[config.mk]
export PLATFORM = ihp-sg13g2
export DESIGN_NAME = exe_divider
export DESIGN_NICKNAME = d
export VERILOG_FILES = /design/src/rtl/exe_divider_pkg.sv /design/src/rtl/exe_divider.sv
export SDC_FILE = /design/constraint.sdc
export NUM_CORES = 1
export LEC_CHECK = 0
export BUFFER_PORTS_ARGS = -buffer_cell sg13g2_buf_2
export CAP_MARGIN = 40
export CORE_MARGIN = 25
export CORE_UTILIZATION = 49
export DETAILED_ROUTE_END_ITERATION = 8
export GPL_TIMING_DRIVEN = 0
export PLACE_DENSITY_LB_ADDON = 0.25
export SYNTH_ARGS = -nofsm -noshare
export SYNTH_HDL_FRONTEND = slang
export SYNTH_SLANG_ARGS = --single-unit
[constraint.sdc]
create_clock -name clk -period 2.7 [get_ports clk]
set_clock_uncertainty 0.2 [all_clocks]
set_input_delay 0.27 -clock clk [delete_from_list [all_inputs] [get_ports clk]]
set_output_delay 0.27 -clock clk [all_outputs]
set_load 0.01 [all_outputs]
[src/rtl/exe_divider_pkg.sv]
// Shared EXE-stage constants: word width, div_op encodings and divider FSM states.
// Reused by the decoder, the ID/EXE register and exe_divider.
package exe_divider_pkg;

   localparam int WORD_WIDTH = 32;

   typedef enum logic [1:0] {
      OP_DIV  = 2'b00,
      OP_DIVU = 2'b01,
      OP_REM  = 2'b10,
      OP_REMU = 2'b11
   } div_op_e;

   typedef enum logic [1:0] {
      S_IDLE = 2'b00,
      S_CALC = 2'b01,
      S_DONE = 2'b10
   } div_state_e;

   // Bit 0 clear selects the signed flavours; bit 1 set selects the remainder.
   function automatic logic op_is_signed(input logic [1:0] op);
      return ~op[0];
   endfunction

   function automatic logic op_is_rem(input logic [1:0] op);
      return op[1];
   endfunction

endpackage

[src/rtl/exe_divider.sv]
// Iterative restoring radix-2 divider for the EXE stage (DIV/DIVU/REM/REMU).
// Optional macro DIV_EARLY_OUT_EN: divide-by-zero and signed overflow skip the iterations.
module exe_divider
   import exe_divider_pkg::*;
(
   input  logic                  clk,
   input  logic                  rst,
   input  logic                  flush,
   input  logic                  div_valid,
   input  logic [1:0]            div_op,
   input  logic [WORD_WIDTH-1:0] opA,
   input  logic [WORD_WIDTH-1:0] opB,
   input  logic [4:0]            rd,
   output logic                  busy,
   output logic                  done,
   output logic [WORD_WIDTH-1:0] result,
   output logic [4:0]            done_rd
);

   localparam int         W          = WORD_WIDTH;
   localparam logic [5:0] LAST_COUNT = 6'd32;
   localparam logic [W-1:0] MIN_NEG  = {1'b1, {(W-1){1'b0}}};

   div_state_e   state_reg, state_next;
   logic [5:0]   count_reg, count_next;
   logic [1:0]   op_reg, op_next;
   logic [4:0]   rd_reg, rd_next;
   logic [W-1:0] quo_reg, quo_next;
   logic [W:0]   rem_reg, rem_next;
   logic [W-1:0] divisor_reg, divisor_next;
   logic [W-1:0] dividend_reg, dividend_next;
   logic         neg_q_reg, neg_q_next;
   logic         neg_r_reg, neg_r_next;
   logic         zero_reg, zero_next;
   logic         ovf_reg, ovf_next;
   logic [W-1:0] result_reg, result_next;
   logic [4:0]   done_rd_reg, done_rd_next;

   logic [W:0]   shifted;
   logic [W+1:0] trial;
   logic         a_neg, b_neg;
   logic [W-1:0] mag_a, mag_b;
   logic [W-1:0] quo_fix, rem_fix, final_value;
   logic         finish;

   always_comb begin
      shifted = {rem_reg[W-1:0], quo_reg[W-1]};
      trial   = {1'b0, shifted} - {2'b00, divisor_reg};
      a_neg   = op_is_signed(div_op) & opA[W-1];
      b_neg   = op_is_signed(div_op) & opB[W-1];
      mag_a   = a_neg ? -opA : opA;
      mag_b   = b_neg ? -opB : opB;
   end

   // Sign correction and special-case overrides, applied on the way into DONE.
   always_comb begin
      quo_fix = neg_q_reg ? -quo_reg : quo_reg;
      rem_fix = neg_r_reg ? -rem_reg[W-1:0] : rem_reg[W-1:0];
      if (zero_reg) begin
         quo_fix = '1;
         rem_fix = dividend_reg;
      end else if (ovf_reg) begin
         quo_fix = MIN_NEG;
         rem_fix = '0;
      end
      final_value = op_is_rem(op_reg) ? rem_fix : quo_fix;
   end

   // The counter sits at 32 for one extra CALC cycle after the last step,
   // which lines the done pulse up with the pipeline's 33-edge latency.
`ifdef DIV_EARLY_OUT_EN
   assign finish = (count_reg == LAST_COUNT) || zero_reg || ovf_reg;
`else
   assign finish = (count_reg == LAST_COUNT);
`endif

   always_comb begin
      state_next    = state_reg;
      count_next    = count_reg;
      op_next       = op_reg;
      rd_next       = rd_reg;
      quo_next      = quo_reg;
      rem_next      = rem_reg;
      divisor_next  = divisor_reg;
      dividend_next = dividend_reg;
      neg_q_next    = neg_q_reg;
      neg_r_next    = neg_r_reg;
      zero_next     = zero_reg;
      ovf_next      = ovf_reg;
      result_next   = result_reg;
      done_rd_next  = done_rd_reg;

      case (state_reg)
         S_IDLE: begin
            if (div_valid) begin
               state_next    = S_CALC;
               count_next    = '0;
               op_next       = div_op;
               rd_next       = rd;
               quo_next      = mag_a;
               rem_next      = '0;
               divisor_next  = mag_b;
               dividend_next = opA;
               neg_q_next    = a_neg ^ b_neg;
               neg_r_next    = a_neg;
               zero_next     = (opB == '0);
               ovf_next      = op_is_signed(div_op) && (opA == MIN_NEG) && (opB == '1);
            end
         end
         S_CALC: begin
            if (finish) begin
               state_next   = S_DONE;
               result_next  = final_value;
               done_rd_next = rd_reg;
            end else begin
               count_next = count_reg + 6'd1;
               if (!trial[W+1]) begin
                  rem_next = trial[W:0];
                  quo_next = {quo_reg[W-2:0], 1'b1};
               end else begin
                  rem_next = shifted;
                  quo_next = {quo_reg[W-2:0], 1'b0};
               end
            end
         end
         S_DONE:  state_next = S_IDLE;
         default: state_next = S_IDLE;
      endcase

      // A flushed operation must leave the visible result untouched.
      if (flush) begin
         state_next   = S_IDLE;
         result_next  = result_reg;
         done_rd_next = done_rd_reg;
      end
   end

   always_ff @(posedge clk) begin
      if (rst) begin
         state_reg    <= S_IDLE;
         count_reg    <= '0;
         op_reg       <= '0;
         rd_reg       <= '0;
         quo_reg      <= '0;
         rem_reg      <= '0;
         divisor_reg  <= '0;
         dividend_reg <= '0;
         neg_q_reg    <= 1'b0;
         neg_r_reg    <= 1'b0;
         zero_reg     <= 1'b0;
         ovf_reg      <= 1'b0;
         result_reg   <= '0;
         done_rd_reg  <= '0;
      end else begin
         state_reg    <= state_next;
         count_reg    <= count_next;
         op_reg       <= op_next;
         rd_reg       <= rd_next;
         quo_reg      <= quo_next;
         rem_reg      <= rem_next;
         divisor_reg  <= divisor_next;
         dividend_reg <= dividend_next;
         neg_q_reg    <= neg_q_next;
         neg_r_reg    <= neg_r_next;
         zero_reg     <= zero_next;
         ovf_reg      <= ovf_next;
         result_reg   <= result_next;
         done_rd_reg  <= done_rd_next;
      end
   end

   assign busy    = (state_reg == S_CALC);
   assign done    = (state_reg == S_DONE);
   assign result  = result_reg;
   assign done_rd = done_rd_reg;

endmodule

Word-level counts from Yosys, hierarchy flattened
Index checks and enable logic that the tools add are counted.
{"block": "classes", "addsub": 6, "eq_ne": 8, "n_mux": 23, "n_bitwise": 5, "n_reduce_logical": 10}
{"cell": "$mux 32", "n": 14}
{"cell": "$neg 32->32", "n": 4}
{"cell": "$pmux 32 s2", "n": 2}
{"cell": "$eq 32x32->1 const B", "n": 2}
{"cell": "$sub 33x32->34", "n": 1}
{"cell": "$logic_not 32->1", "n": 1}
{"cell": "$mux 6", "n": 2}
{"cell": "$pmux 6 s2", "n": 1}
{"cell": "$add 6x1->6 const B", "n": 1}
{"cell": "$eq 6x6->1 const B", "n": 1}
{"cell": "$reduce_and 3->1", "n": 2}
{"cell": "$mux 2", "n": 2}
{"cell": "$ne 2x2->1 const B", "n": 2}
{"cell": "$pmux 2 s2", "n": 1}
{"cell": "$reduce_and 2->1", "n": 2}
{"cell": "$and 1x1->1", "n": 2}
{"cell": "$eq 2x1->1 const B", "n": 1}
{"cell": "$eq 2x2->1 const B", "n": 1}
{"cell": "$logic_and 1x1->1", "n": 2}
{"cell": "$logic_not 2->1", "n": 1}
{"cell": "$ne 2x1->1 const B", "n": 1}
{"cell": "$not 1->1", "n": 2}
{"cell": "$reduce_bool 2->1", "n": 1}
{"cell": "$reduce_or 2->1", "n": 1}
{"cell": "2 further kinds", "n": 2}
{"block": "word_totals", "register_bits": 184, "input_bits": 75, "output_inout_bits": 39, "elab_cells": 66}

Depth between registers and ports, before layout
Gate-level depths: netlist of run 1.
{"block": "logic_depth", "depth_word": 5, "ltp_mapped": 18, "ltp_nobuf": 12}

Least setup slack after synthesis of run 1
No wires, ideal clock.
{"block": "synth_timing", "path_type": "register -> register", "from": "register quo_reg[0]", "to": "register result_reg[31], in the netlist result[31]", "setup_ns": 0.125, "arrival_time_ns": 2.178, "required_time_ns": 2.375, "path_slack_ns": 0.197, "stages_incl_launch_ff": 19, "n_path_buf": 6, "synth_period_minus_slack_ns": 2.503, "path_cell_list": "dfrbpq_1 buf_4 or4_1 buf_4 nor4_2 nand4_1 buf_2 or4_1 buf_2 or3_1 or4_1 buf_2 or3_1 buf_4 nor3_1 nand2b_1 xnor2_1 nor4_1 o21ai_1"}
{"block": "synth_via", "elab_chain_cells": 5}
{"item": "start, declared", "line": "exe_divider.sv:28", "rtl": "logic [W-1:0] quo_reg, quo_next;"}
{"item": "start signal, assigned", "line": "exe_divider.sv:159", "rtl": "quo_reg <= quo_next;"}
{"item": "$neg 32->32", "line": "exe_divider.sv:57", "rtl": "quo_fix = neg_q_reg ? -quo_reg : quo_reg;"}
{"item": "$mux 32", "line": "exe_divider.sv:57"}
{"item": "$mux 32", "line": "exe_divider.sv:62", "rtl": "end else if (ovf_reg) begin"}
{"item": "$mux 32", "line": "exe_divider.sv:59", "rtl": "if (zero_reg) begin"}
{"item": "$mux 32", "line": "exe_divider.sv:66", "rtl": "final_value = op_is_rem(op_reg) ? rem_fix : quo_fix;"}
{"item": "end signal, assigned", "line": "exe_divider.sv:167", "rtl": "result_reg <= result_next;"}
{"item": "end, declared", "line": "exe_divider.sv:36", "rtl": "logic [W-1:0] result_reg, result_next;"}
No other way between the ends.
A chain may end at the register's enable or synchronous reset.

Final worst setup path of run 1
{"block": "layout_timing", "from": "register quo_reg[0]", "to": "register result_reg[29], in the netlist result[29]"}
The elaborated chain is that of the path after synthesis.

==> impl_metrics.ini, run 1 <==
[run]
maxCapViolations = 0

[timing]
drv_fanout = 1
max_freq_ghz = 0.3780
layout_worst_path_cycle_share_pct = 97.98
finalCriticalPeriod_ns = 2.646
relSlewSlack_pct = 83.72
timing.hold.ws_ns = 0.01875
postLayoutSetupSlackWorst_ns = 0.05442
drv_slew = 0
setup_repair_after_global_routing_missed_its_margin = true
max_slew.worst_pin.slew_ns = 0.4081
hold_violations = 0
setup_viol_count_final = 0

[synth]
synth.top_cells.by_count = sg13g2_nor2_1, sg13g2_nand2_1, sg13g2_buf_1
synth_seq_area_share_pct = 37.11
syn_avg_cell_area_um2 = 13.43
synth_area_leaders = sg13g2_dfrbpq_1, sg13g2_nor2_1, sg13g2_xnor2_1
post_synth_instance_area_um2 = 24160
yosys_most_used_dff = sg13g2_dfrbpq_1
post_synth_inst_count = 1799
post-synth-top-area-fraction_pct = 37.11
synth-seq-cells = 183
yosys.cell_count.top_type = sg13g2_nor2_1
synth-warning-count = 1
synth_cell_types = 35
post-synth-top-area-cell = sg13g2_dfrbpq_1

[worst_setup_path]
critPathArrivalTime_ns = 2.71
worst_path_largest_cell_delay_ns = 0.23
critPathMostFrequentCell = sg13g2_or4_1
cp_max_fo = 6
cp.required_ns = 2.76
critical_path_buffers_and_inverters = 1
cp_cell_sequence = or4_1 > nor4_2 > nand4_1 > buf_2 > or4_1 > or3_1 > or4_1 > or3_1 > o21ai_1 > xor2_1 > o21ai_1 > nand3b_1 > a21oi_1
critical-path-top-delay-family = simple AND/OR/NAND/NOR gates
setup.worst_path.class = reg -> reg
endpoint_kind = register
setup.worst_path.start_class = register
critPathSlowestCell = sg13g2_or4_1

[pwr]
p_sw_share_pct = 21.10
overall_power_mw = 7.579
powerDensity_nw_per_um2 = 252.8
power_frac_seq_pct = 50.7
static-leakage-power_nw = 1323
power.switching_mw = 1.599
max-vdd-ir-drop_mv = 11.57
power_share_of_the_clock_group_pct = 36.0
internal_power_consumption_mw = 5.979
p_comb_share_pct = 13.3

[global_route]
grt_first_pass_wirelength_um = 102800
grt_max_degree = 17
global_route.overflow_total = 0
vias_in_the_first_global_route = 13750
gr-usage-all-layers_pct = 12.33
grt_antenna_before_repair = 0

[clock_tree]
numCtsBuffers = 49
cts_num_sinks = 183
htreeDepth = 5
cts_buffer_depth = 3
clk-insertion-delay-late_ns = 0.39
clock_transition_at_path_regs_ns = 0.03
tritoncts_clock_tree = built
cts_root_buffer = sg13g2_buf_8

[run_status]
violations = fanout limit
outcome = finished with violations

[layout]
insertedDiodeCount = 0
num-nets-final = 2393
finish.instance_area_um2 = 29980
post_route_cells_drive_above_1_share_pct = 9.548
areaGrowthSynthToFinish_pct = 24.12

[placement]
global_placer_s_final_weighted_congestion = 0.5098
post-place-ws_ns = -0.4240
placed_wire_length_estimate_um = 55480
io_buffers = 87
dpl-instance-area_um2 = 27020

[die]
design.portCount = 114
tapcell.inserted = 0
chipHeight_um = 272.0
initial_utilization_pct = 49.80
die_area_um2 = 74010
floorplan.die.width_um = 272.0
design.core.area_um2 = 48510
row_count = 58

[routing]
drt_iter0_drc = 1254
metal3WireLength_um = 29860
totalWireLength_um = 70040
drtPass1Iterations = 5
wl_metal2_um = 33820
route.vias.total = 14390
metal4_wirelength_um = 6083
route.detailed.drc = 0
drt.antenna.violating_nets = 0
avgViaCountPerCell = 6.190
routedWlPerCell_um = 30.12

[min_path]
worst_hold_path_type = in -> reg
## worst register-to-register path: stages, from the launching register on
cell             delay [ns]
sg13g2_dfrbpq_2        0.21
sg13g2_or4_1           0.23
sg13g2_nor4_2          0.20
sg13g2_nand4_1         0.15
sg13g2_buf_2           0.12
sg13g2_or4_1           0.22
sg13g2_or3_1           0.15
sg13g2_or4_1           0.22
sg13g2_or3_1           0.19
sg13g2_o21ai_1         0.12
sg13g2_xor2_1          0.12
sg13g2_o21ai_1         0.15
sg13g2_nand3b_1        0.16
sg13g2_a21oi_1         0.09
## layer usage
metal | vias to the layer above | track usage, % | share of wire [%]
Metal1 | 6973 | - | -
Metal2 | 6637 | 30.09 | 48
Metal3 | 753 | 19.21 | 43
Metal4 | 29 | 1.272 | 8.7
Metal5 | - | 0 | 0.39
## path summary, 6_finish.rpt
path / startpoint / to / slack [ns] / cells past startpoint
min: opB[11] / divisor_reg[11]$_SDFFE_PP0P_ / 0.02 / 4
max: quo_reg[0]$_SDFFE_PP0P_ / result[29]$_SDFFE_PP0P_ / 0.05 / 13
max reg2reg: quo_reg[0]$_SDFFE_PP0P_ / result[29]$_SDFFE_PP0P_ / 0.05 / 13
min reg2reg: rd_reg[1]$_SDFFE_PP0P_ / done_rd[1]$_SDFFE_PP0P_ / 0.10 / 2
## power by group through the flow
stage	sequential (mW)	clock (mW)	combinational (mW)
after floorplan	3.86	0	0.617
after global placement	3.87	0	0.835
after detailed placement	3.87	0	0.895
after CTS	3.85	2.72	0.969
after global routing	3.85	2.86	1.10
final	3.85	2.73	1.01
## placed cells by master, fill, tap and decap left out, drive strengths merged, types with 32 or more instances in the layout
cell	instances
buf	515
nor2	247
nand2	200
tiehi	183
dfrbpq	183
a21oi	160
o21ai	146
xnor2	116
inv	70
dlygate4sd3	66
xor2	64
a221oi	57
nor3	54
nand2b	40
nor2b	32
## logic make-up (layout without fill, tap and decap cells)
kind of cell	Yosys count	in the layout	synth area share, %
xor gates and xnor gates	180	180	10.82
other	1	183	0.03004
buffers and inverters	307	651	9.659
muxes	2	2	0.1502
and+or+nand+nor	723	723	25.44
AOI/OAI and AO/OA	403	403	16.80
DFF	183	183	37.11
## area by class of cell
class	count	area (µm²)
Sequential cell	183	8970
Inverter	61	333.9
Tie cell	183	1328
Multi-Input combinational cell	1308	12910
Clock buffer	49	1504
Timing Repair Buffer	295	2972
Fill cell	2610	18530
Clock inverter	9	48.99
Buffer	237	1918
## timing repair
item / 4_1_cts / 5_1_grt
hold buffers: 66 / 0
setup endpoints to repair: 29 / 37
setup buffers: 11 / 28
resized for setup: 12 / 24
pin swaps: 14 / 39
hold endpoints to repair: 82 / 0
## metrics by stage
stage | setup TNS, ns | instances | util (%)
2_1_floorplan | 0 | 1981 | -
3_3_place_gp | -0.8185 | 2068 | 54.15
3_5_place_dp | -4.656 | 2171 | 55.69
4_1_cts | 0 | 2300 | 61.24
5_1_grt | -0.2628 | 2325 | 61.81
6_report | 0 | 2325 | 61.81
No activity file was read; power rests on OpenSTA's default activity.
==> run 2, diff against run 1 <==
--- a/config.mk
+++ b/config.mk
@@ -5,6 +5,7 @@
 export SDC_FILE = /design/constraint.sdc
 export NUM_CORES = 1
 export LEC_CHECK = 0
+export ABC_AREA = 1
 export BUFFER_PORTS_ARGS = -buffer_cell sg13g2_buf_2
 export CAP_MARGIN = 40
 export CORE_MARGIN = 25
==> impl_metrics.ini, run 2 <==
[pwr]
static-leakage-power_nw = 1108
overall_power_mw = 7.609
max-vdd-ir-drop_mv = 4.789
powerDensity_nw_per_um2 = 243.3

[worst_setup_path]
critPathArrivalTime_ns = 3.64
cp_max_fo = 4
critical-path-top-delay-family = simple AND/OR/NAND/NOR gates
setup.worst_path.start_class = register
critical_path_buffers_and_inverters = 10
endpoint_kind = register
cp.required_ns = 2.75
worst_path_largest_cell_delay_ns = 0.20
critPathMostFrequentCell = sg13g2_nor2_2
critPathSlowestCell = sg13g2_dfrbpq_2
setup.worst_path.class = reg -> reg

[clock_tree]
htreeDepth = 5
cts_num_sinks = 183
clk-insertion-delay-late_ns = 0.38
tritoncts_clock_tree = built
numCtsBuffers = 49
cts_root_buffer = sg13g2_buf_8
clock_transition_at_path_regs_ns = 0.03
cts_buffer_depth = 3

[routing]
routedWlPerCell_um = 28.32
metal3WireLength_um = 30890
drt_iter0_drc = 1327
wl_metal2_um = 32410
avgViaCountPerCell = 6.145
drtPass1Iterations = 7
route.detailed.drc = 0
metal4_wirelength_um = 6792
drt.antenna.violating_nets = 0
route.vias.total = 15240
totalWireLength_um = 70220

[synth]
post-synth-top-area-cell = sg13g2_dfrbpq_1
synth_cell_types = 33
post_synth_inst_count = 1763
syn_avg_cell_area_um2 = 12.98
synth-warning-count = 1
synth-seq-cells = 183
post_synth_instance_area_um2 = 22880
yosys_most_used_dff = sg13g2_dfrbpq_1
synth_area_leaders = sg13g2_dfrbpq_1, sg13g2_a21oi_1, sg13g2_o21ai_1
post-synth-top-area-fraction_pct = 39.19
yosys.cell_count.top_type = sg13g2_a21oi_1
synth_seq_area_share_pct = 39.19
synth.top_cells.by_count = sg13g2_a21oi_1, sg13g2_nand2_1, sg13g2_o21ai_1

[global_route]
vias_in_the_first_global_route = 13960
global_route.overflow_total = 0
grt_antenna_before_repair = 0
grt_max_degree = 17
grt_first_pass_wirelength_um = 100100
gr-usage-all-layers_pct = 12.42

[timing]
layout_worst_path_cycle_share_pct = 133.0
finalCriticalPeriod_ns = 3.590
max_slew.worst_pin.slew_ns = 0.3371
setup_repair_after_global_routing_missed_its_margin = true
setup_viol_count_final = 64
drv_slew = 0
postLayoutSetupSlackWorst_ns = -0.8904
relSlewSlack_pct = 86.55
hold_violations = 0
drv_fanout = 1
max_freq_ghz = 0.2785

[die]
initial_utilization_pct = 50.14
design.core.area_um2 = 45620
chipHeight_um = 266.1
floorplan.die.width_um = 266.1
row_count = 56
design.portCount = 114
tapcell.inserted = 0
die_area_um2 = 70790

[placement]
io_buffers = 112
placed_wire_length_estimate_um = 53250
post-place-ws_ns = -1.412
global_placer_s_final_weighted_congestion = 0.5227

[run]
maxCapViolations = 0

[run_status]
violations = fanout limit, setup timing
outcome = finished with violations

[layout]
post_route_cells_drive_above_1_share_pct = 16.53
insertedDiodeCount = 0
most_common_cell_after_layout_fill_and_taps_aside = sg13g2_buf_1
commonest_cells_after_routing_fill_and_taps_aside = sg13g2_buf_1, sg13g2_a21oi_1, sg13g2_o21ai_1
areaGrowthSynthToFinish_pct = 36.70
num-nets-final = 2548

[min_path]
worst_hold_path_type = in -> reg
[run 2: changes by cell type in the layout (fill, tap and decap cells not counted), sizes merged, moves of 59 or more]
cell / before / now
o21ai: 146 / 224
nand3: 28 / 126
buf: 515 / 574
xnor2: 116 / 42
nor2: 247 / 123
a21oi: 160 / 339
inv: 70 / 163
[run 2: final timing paths]
path	start	end	slack, ns	cells after the start
min reg2reg	dividend_reg[31]$_SDFFE_PP0P_	dividend_reg[31]$_SDFFE_PP0P_	0.09	2
max	quo_reg[1]$_SDFFE_PP0P_	result[29]$_SDFFE_PP0P_	-0.89	36
max reg2reg	quo_reg[1]$_SDFFE_PP0P_	result[29]$_SDFFE_PP0P_	-0.89	36
min	opA[0]	quo_reg[1]$_SDFFE_PP0P_	0.01	5
[run 2: power breakdown]
group	switching, mW	total, mW	internal (mW)
combinational	0.609	1.01	0.403
clock	0.918	2.69	1.77
sequential	0.0841	3.91	3.82
[run 2: layout make-up]
| class | count | area (µm²) |
|---|---|---|
| plain buffers | 123 | 1290 |
| flip-flops and latches | 183 | 8972 |
| fillers | 2263 | 14350 |
| repair buffers | 478 | 4805 |
| clock inverters | 9 | 48.99 |
| clock buffers | 49 | 1504 |
| tie cells | 183 | 1328 |
| inverters | 154 | 987.0 |
| multi-input cells | 1301 | 12340 |
[run 2: per-layer routing]
layer	vias to the layer above	share of wire (%)	GRT usage, %
Metal3	968	44	20.27
Metal5	-	0.18	0
Metal1	7345	-	-
Metal2	6909	46	29.86
Metal4	17	9.7	0.5470
[run 2: worst reg2reg max path, delay by kind of cell (launching register included)]
| kind | cells | stage delay [ns] |
|---|---|---|
| compound gates | 2 | 0.17 |
| buf+inv | 10 | 0.59 |
| flops | 1 | 0.20 |
| simple gates | 24 | 2.27 |
[run 2: stage by stage]
stage	util (%)	instance area (µm²)	std cells	hold WS, ns	TNS [ns]
after floorplan	-	24750	1945	0.06564	-9.123
after global placement	56.49	25770	2057	0.08007	-33.50
after detailed placement	58.17	26540	2163	0.08495	-59.60
after CTS	66.07	30140	2378	0.005390	-27.86
after global routing	68.55	31270	2480	0.02137	-49.62
final	68.55	31270	2480	0.01083	-36.13
[run 2: logic make-up after synthesis]
family | Yosys count | synth area share (%)
buffers and inverters | 278 | 8.955
other | 1 | 0.03173
and+or+nand+nor | 636 | 23.38
DFF | 183 | 39.19
xor gates and xnor gates | 62 | 3.934
AOI/OAI and AO/OA | 603 | 24.50
[run 2: what timing repair did]
item                       CTS  global route
hold endpoints to repair    97             0
hold buffers                75             0
setup buffers               82           129
pin swaps                   56            91
setup endpoints to repair   61            68
resized for setup           35            64
==> run 3, diff against run 2 <==
--- a/config.mk
+++ b/config.mk
@@ -9,7 +9,7 @@
 export BUFFER_PORTS_ARGS = -buffer_cell sg13g2_buf_2
 export CAP_MARGIN = 40
 export CORE_MARGIN = 25
-export CORE_UTILIZATION = 49
+export CORE_UTILIZATION = 42
 export DETAILED_ROUTE_END_ITERATION = 8
 export GPL_TIMING_DRIVEN = 0
 export PLACE_DENSITY_LB_ADDON = 0.25
==> impl_metrics.ini, run 3 (synthesis results as in run 2) <==
[layout]
commonest_cells_after_routing_fill_and_taps_aside = sg13g2_buf_1, sg13g2_a21oi_1, sg13g2_o21ai_1
finish.utilization_pct = 61.83
most_common_cell_after_layout_fill_and_taps_aside = sg13g2_buf_1
finish.instance_area_um2 = 33190
fillers = 2861
areaGrowthSynthToFinish_pct = 45.07
final_cells = 2699
insertedDiodeCount = 0
post_route_cells_drive_above_1_share_pct = 16.90
num-nets-final = 2767

[global_route]
gr-usage-all-layers_pct = 13.16
grt_antenna_before_repair = 0
grt_max_degree = 17
grt_first_pass_wirelength_um = 121700
vias_in_the_first_global_route = 16520
global_route.overflow_total = 0

[pwr]
powerDensity_nw_per_um2 = 237.2
overall_power_mw = 7.873
p_comb_share_pct = 15.5
power.switching_mw = 1.767
max-vdd-ir-drop_mv = 5.367
power_frac_seq_pct = 49.6
p_sw_share_pct = 22.45
internal_power_consumption_mw = 6.104
static-leakage-power_nw = 1504
power_share_of_the_clock_group_pct = 34.9

[routing]
drtPass1Iterations = 5
metal4_wirelength_um = 10270
drt.antenna.violating_nets = 0
metal3WireLength_um = 33250
route.vias.total = 16760
totalWireLength_um = 80140
drt_iter0_drc = 1510
routedWlPerCell_um = 29.69
wl_metal2_um = 36290
avgViaCountPerCell = 6.209
route.detailed.drc = 0

[clock_tree]
cts_num_sinks = 183
tritoncts_clock_tree = built
numCtsBuffers = 49
cts_buffer_depth = 3
clk-insertion-delay-late_ns = 0.39
cts_root_buffer = sg13g2_buf_8
htreeDepth = 5
clock_transition_at_path_regs_ns = 0.03

[timing]
finalCriticalPeriod_ns = 3.668
setup_repair_after_global_routing_missed_its_margin = true
relSlewSlack_pct = 85.11
layout_worst_path_cycle_share_pct = 135.8
drv_fanout = 1
setup_viol_count_final = 61
max_slew.worst_pin.slew_ns = 0.3734
hold_violations = 0
postLayoutSetupSlackWorst_ns = -0.9676
drv_slew = 0
max_freq_ghz = 0.2727
setup_total_negative_slack_ns = -41.27
timing.hold.ws_ns = 0.03145

[placement]
global_placer_s_final_weighted_congestion = 0.5141
placed_wire_length_estimate_um = 54640
io_buffers = 112
dpl-instance-area_um2 = 26540
post-place-ws_ns = -1.392
post-place-cells = 2163

[min_path]
worst_hold_path_type = in -> reg

[worst_setup_path]
critPathMostFrequentCell = sg13g2_buf_1
setup.worst_path.start_class = register
critPathSlowestCell = sg13g2_dfrbpq_1
worst_path_largest_cell_delay_ns = 0.19
cp_max_fo = 3
critPathArrivalTime_ns = 3.72
cp.required_ns = 2.75
endpoint_kind = register
setup.worst_path.class = reg -> reg

[die]
floorplan.die.width_um = 283.4
chipHeight_um = 283.4
design.core.area_um2 = 53680
die_area_um2 = 80300
initial_utilization_pct = 42.62
design.portCount = 114
tapcell.inserted = 0
row_count = 61

[run_status]
violations = fanout limit, setup timing
outcome = finished with violations

[run]
maxCapViolations = 0
-- run 3: cell count changes in the layout (fill, tap and decap cells not counted), sizes merged --
cell / before / now
buf: 574 / 793
-- run 3: repair_timing --
action | CTS | global route
gates resized for setup | 54 | 100
pin swaps | 95 | 93
hold endpoints to repair | 98 | 1
hold buffers | 74 | 1
setup buffers | 540 | 92
endpoints found under the setup margin | 61 | 75
-- run 3: cell type report --
class                   instances  area (µm²)  share of cell area (%)
inverters                     154       987.0                   2.974
multi-input cells            1301       12430                   37.46
plain buffers                 123        1305                   3.931
clock buffers                  49        1504                   4.532
flip-flops and latches        183        8978                   27.05
tie cells                     183        1328                   4.002
repair buffers                697        6606                   19.91
clock inverters                 9       48.99                  0.1476
-- run 3: worst paths after layout --
kind                                         startpoint                          end  slack (ns)  cells after the start
worst max-delay path            rem_reg[0]$_SDFFE_PP0P_     rem_reg[11]$_SDFFE_PP0P_       -0.97                     44
worst min-delay path                             opB[9]  divisor_reg[9]$_SDFFE_PP0P_        0.03                      3
worst max register to register  rem_reg[0]$_SDFFE_PP0P_     rem_reg[11]$_SDFFE_PP0P_       -0.97                     44
worst min register to register   rd_reg[3]$_SDFFE_PP0P_       rd_reg[3]$_SDFFE_PP0P_        0.10                      2
-- run 3: per-layer routing --
layer   vias up  GRT usage [%]  share of wire [%]
Metal1     7788              -                  -
Metal2     7648          31.82                 45
Metal3     1272          19.55                 41
Metal4       50          2.758                 13
Metal5        -        0.05115               0.41
-- run 3: power by group through the flow --
stage | combinational (mW) | sequential, mW | clock [mW]
after floorplan | 0.535 | 3.91 | 0
after global placement | 0.759 | 3.93 | 0
after detailed placement | 0.824 | 3.93 | 0
after CTS | 1.13 | 3.90 | 2.71
after global routing | 1.33 | 3.91 | 2.86
final | 1.22 | 3.91 | 2.75
-- run 3: critical path, delay by kind of cell (launching register included) --
family	cells	cell delay (ns)
compound gates	5	0.35
simple gates	13	1.01
buf+inv	26	1.80
flops	1	0.19
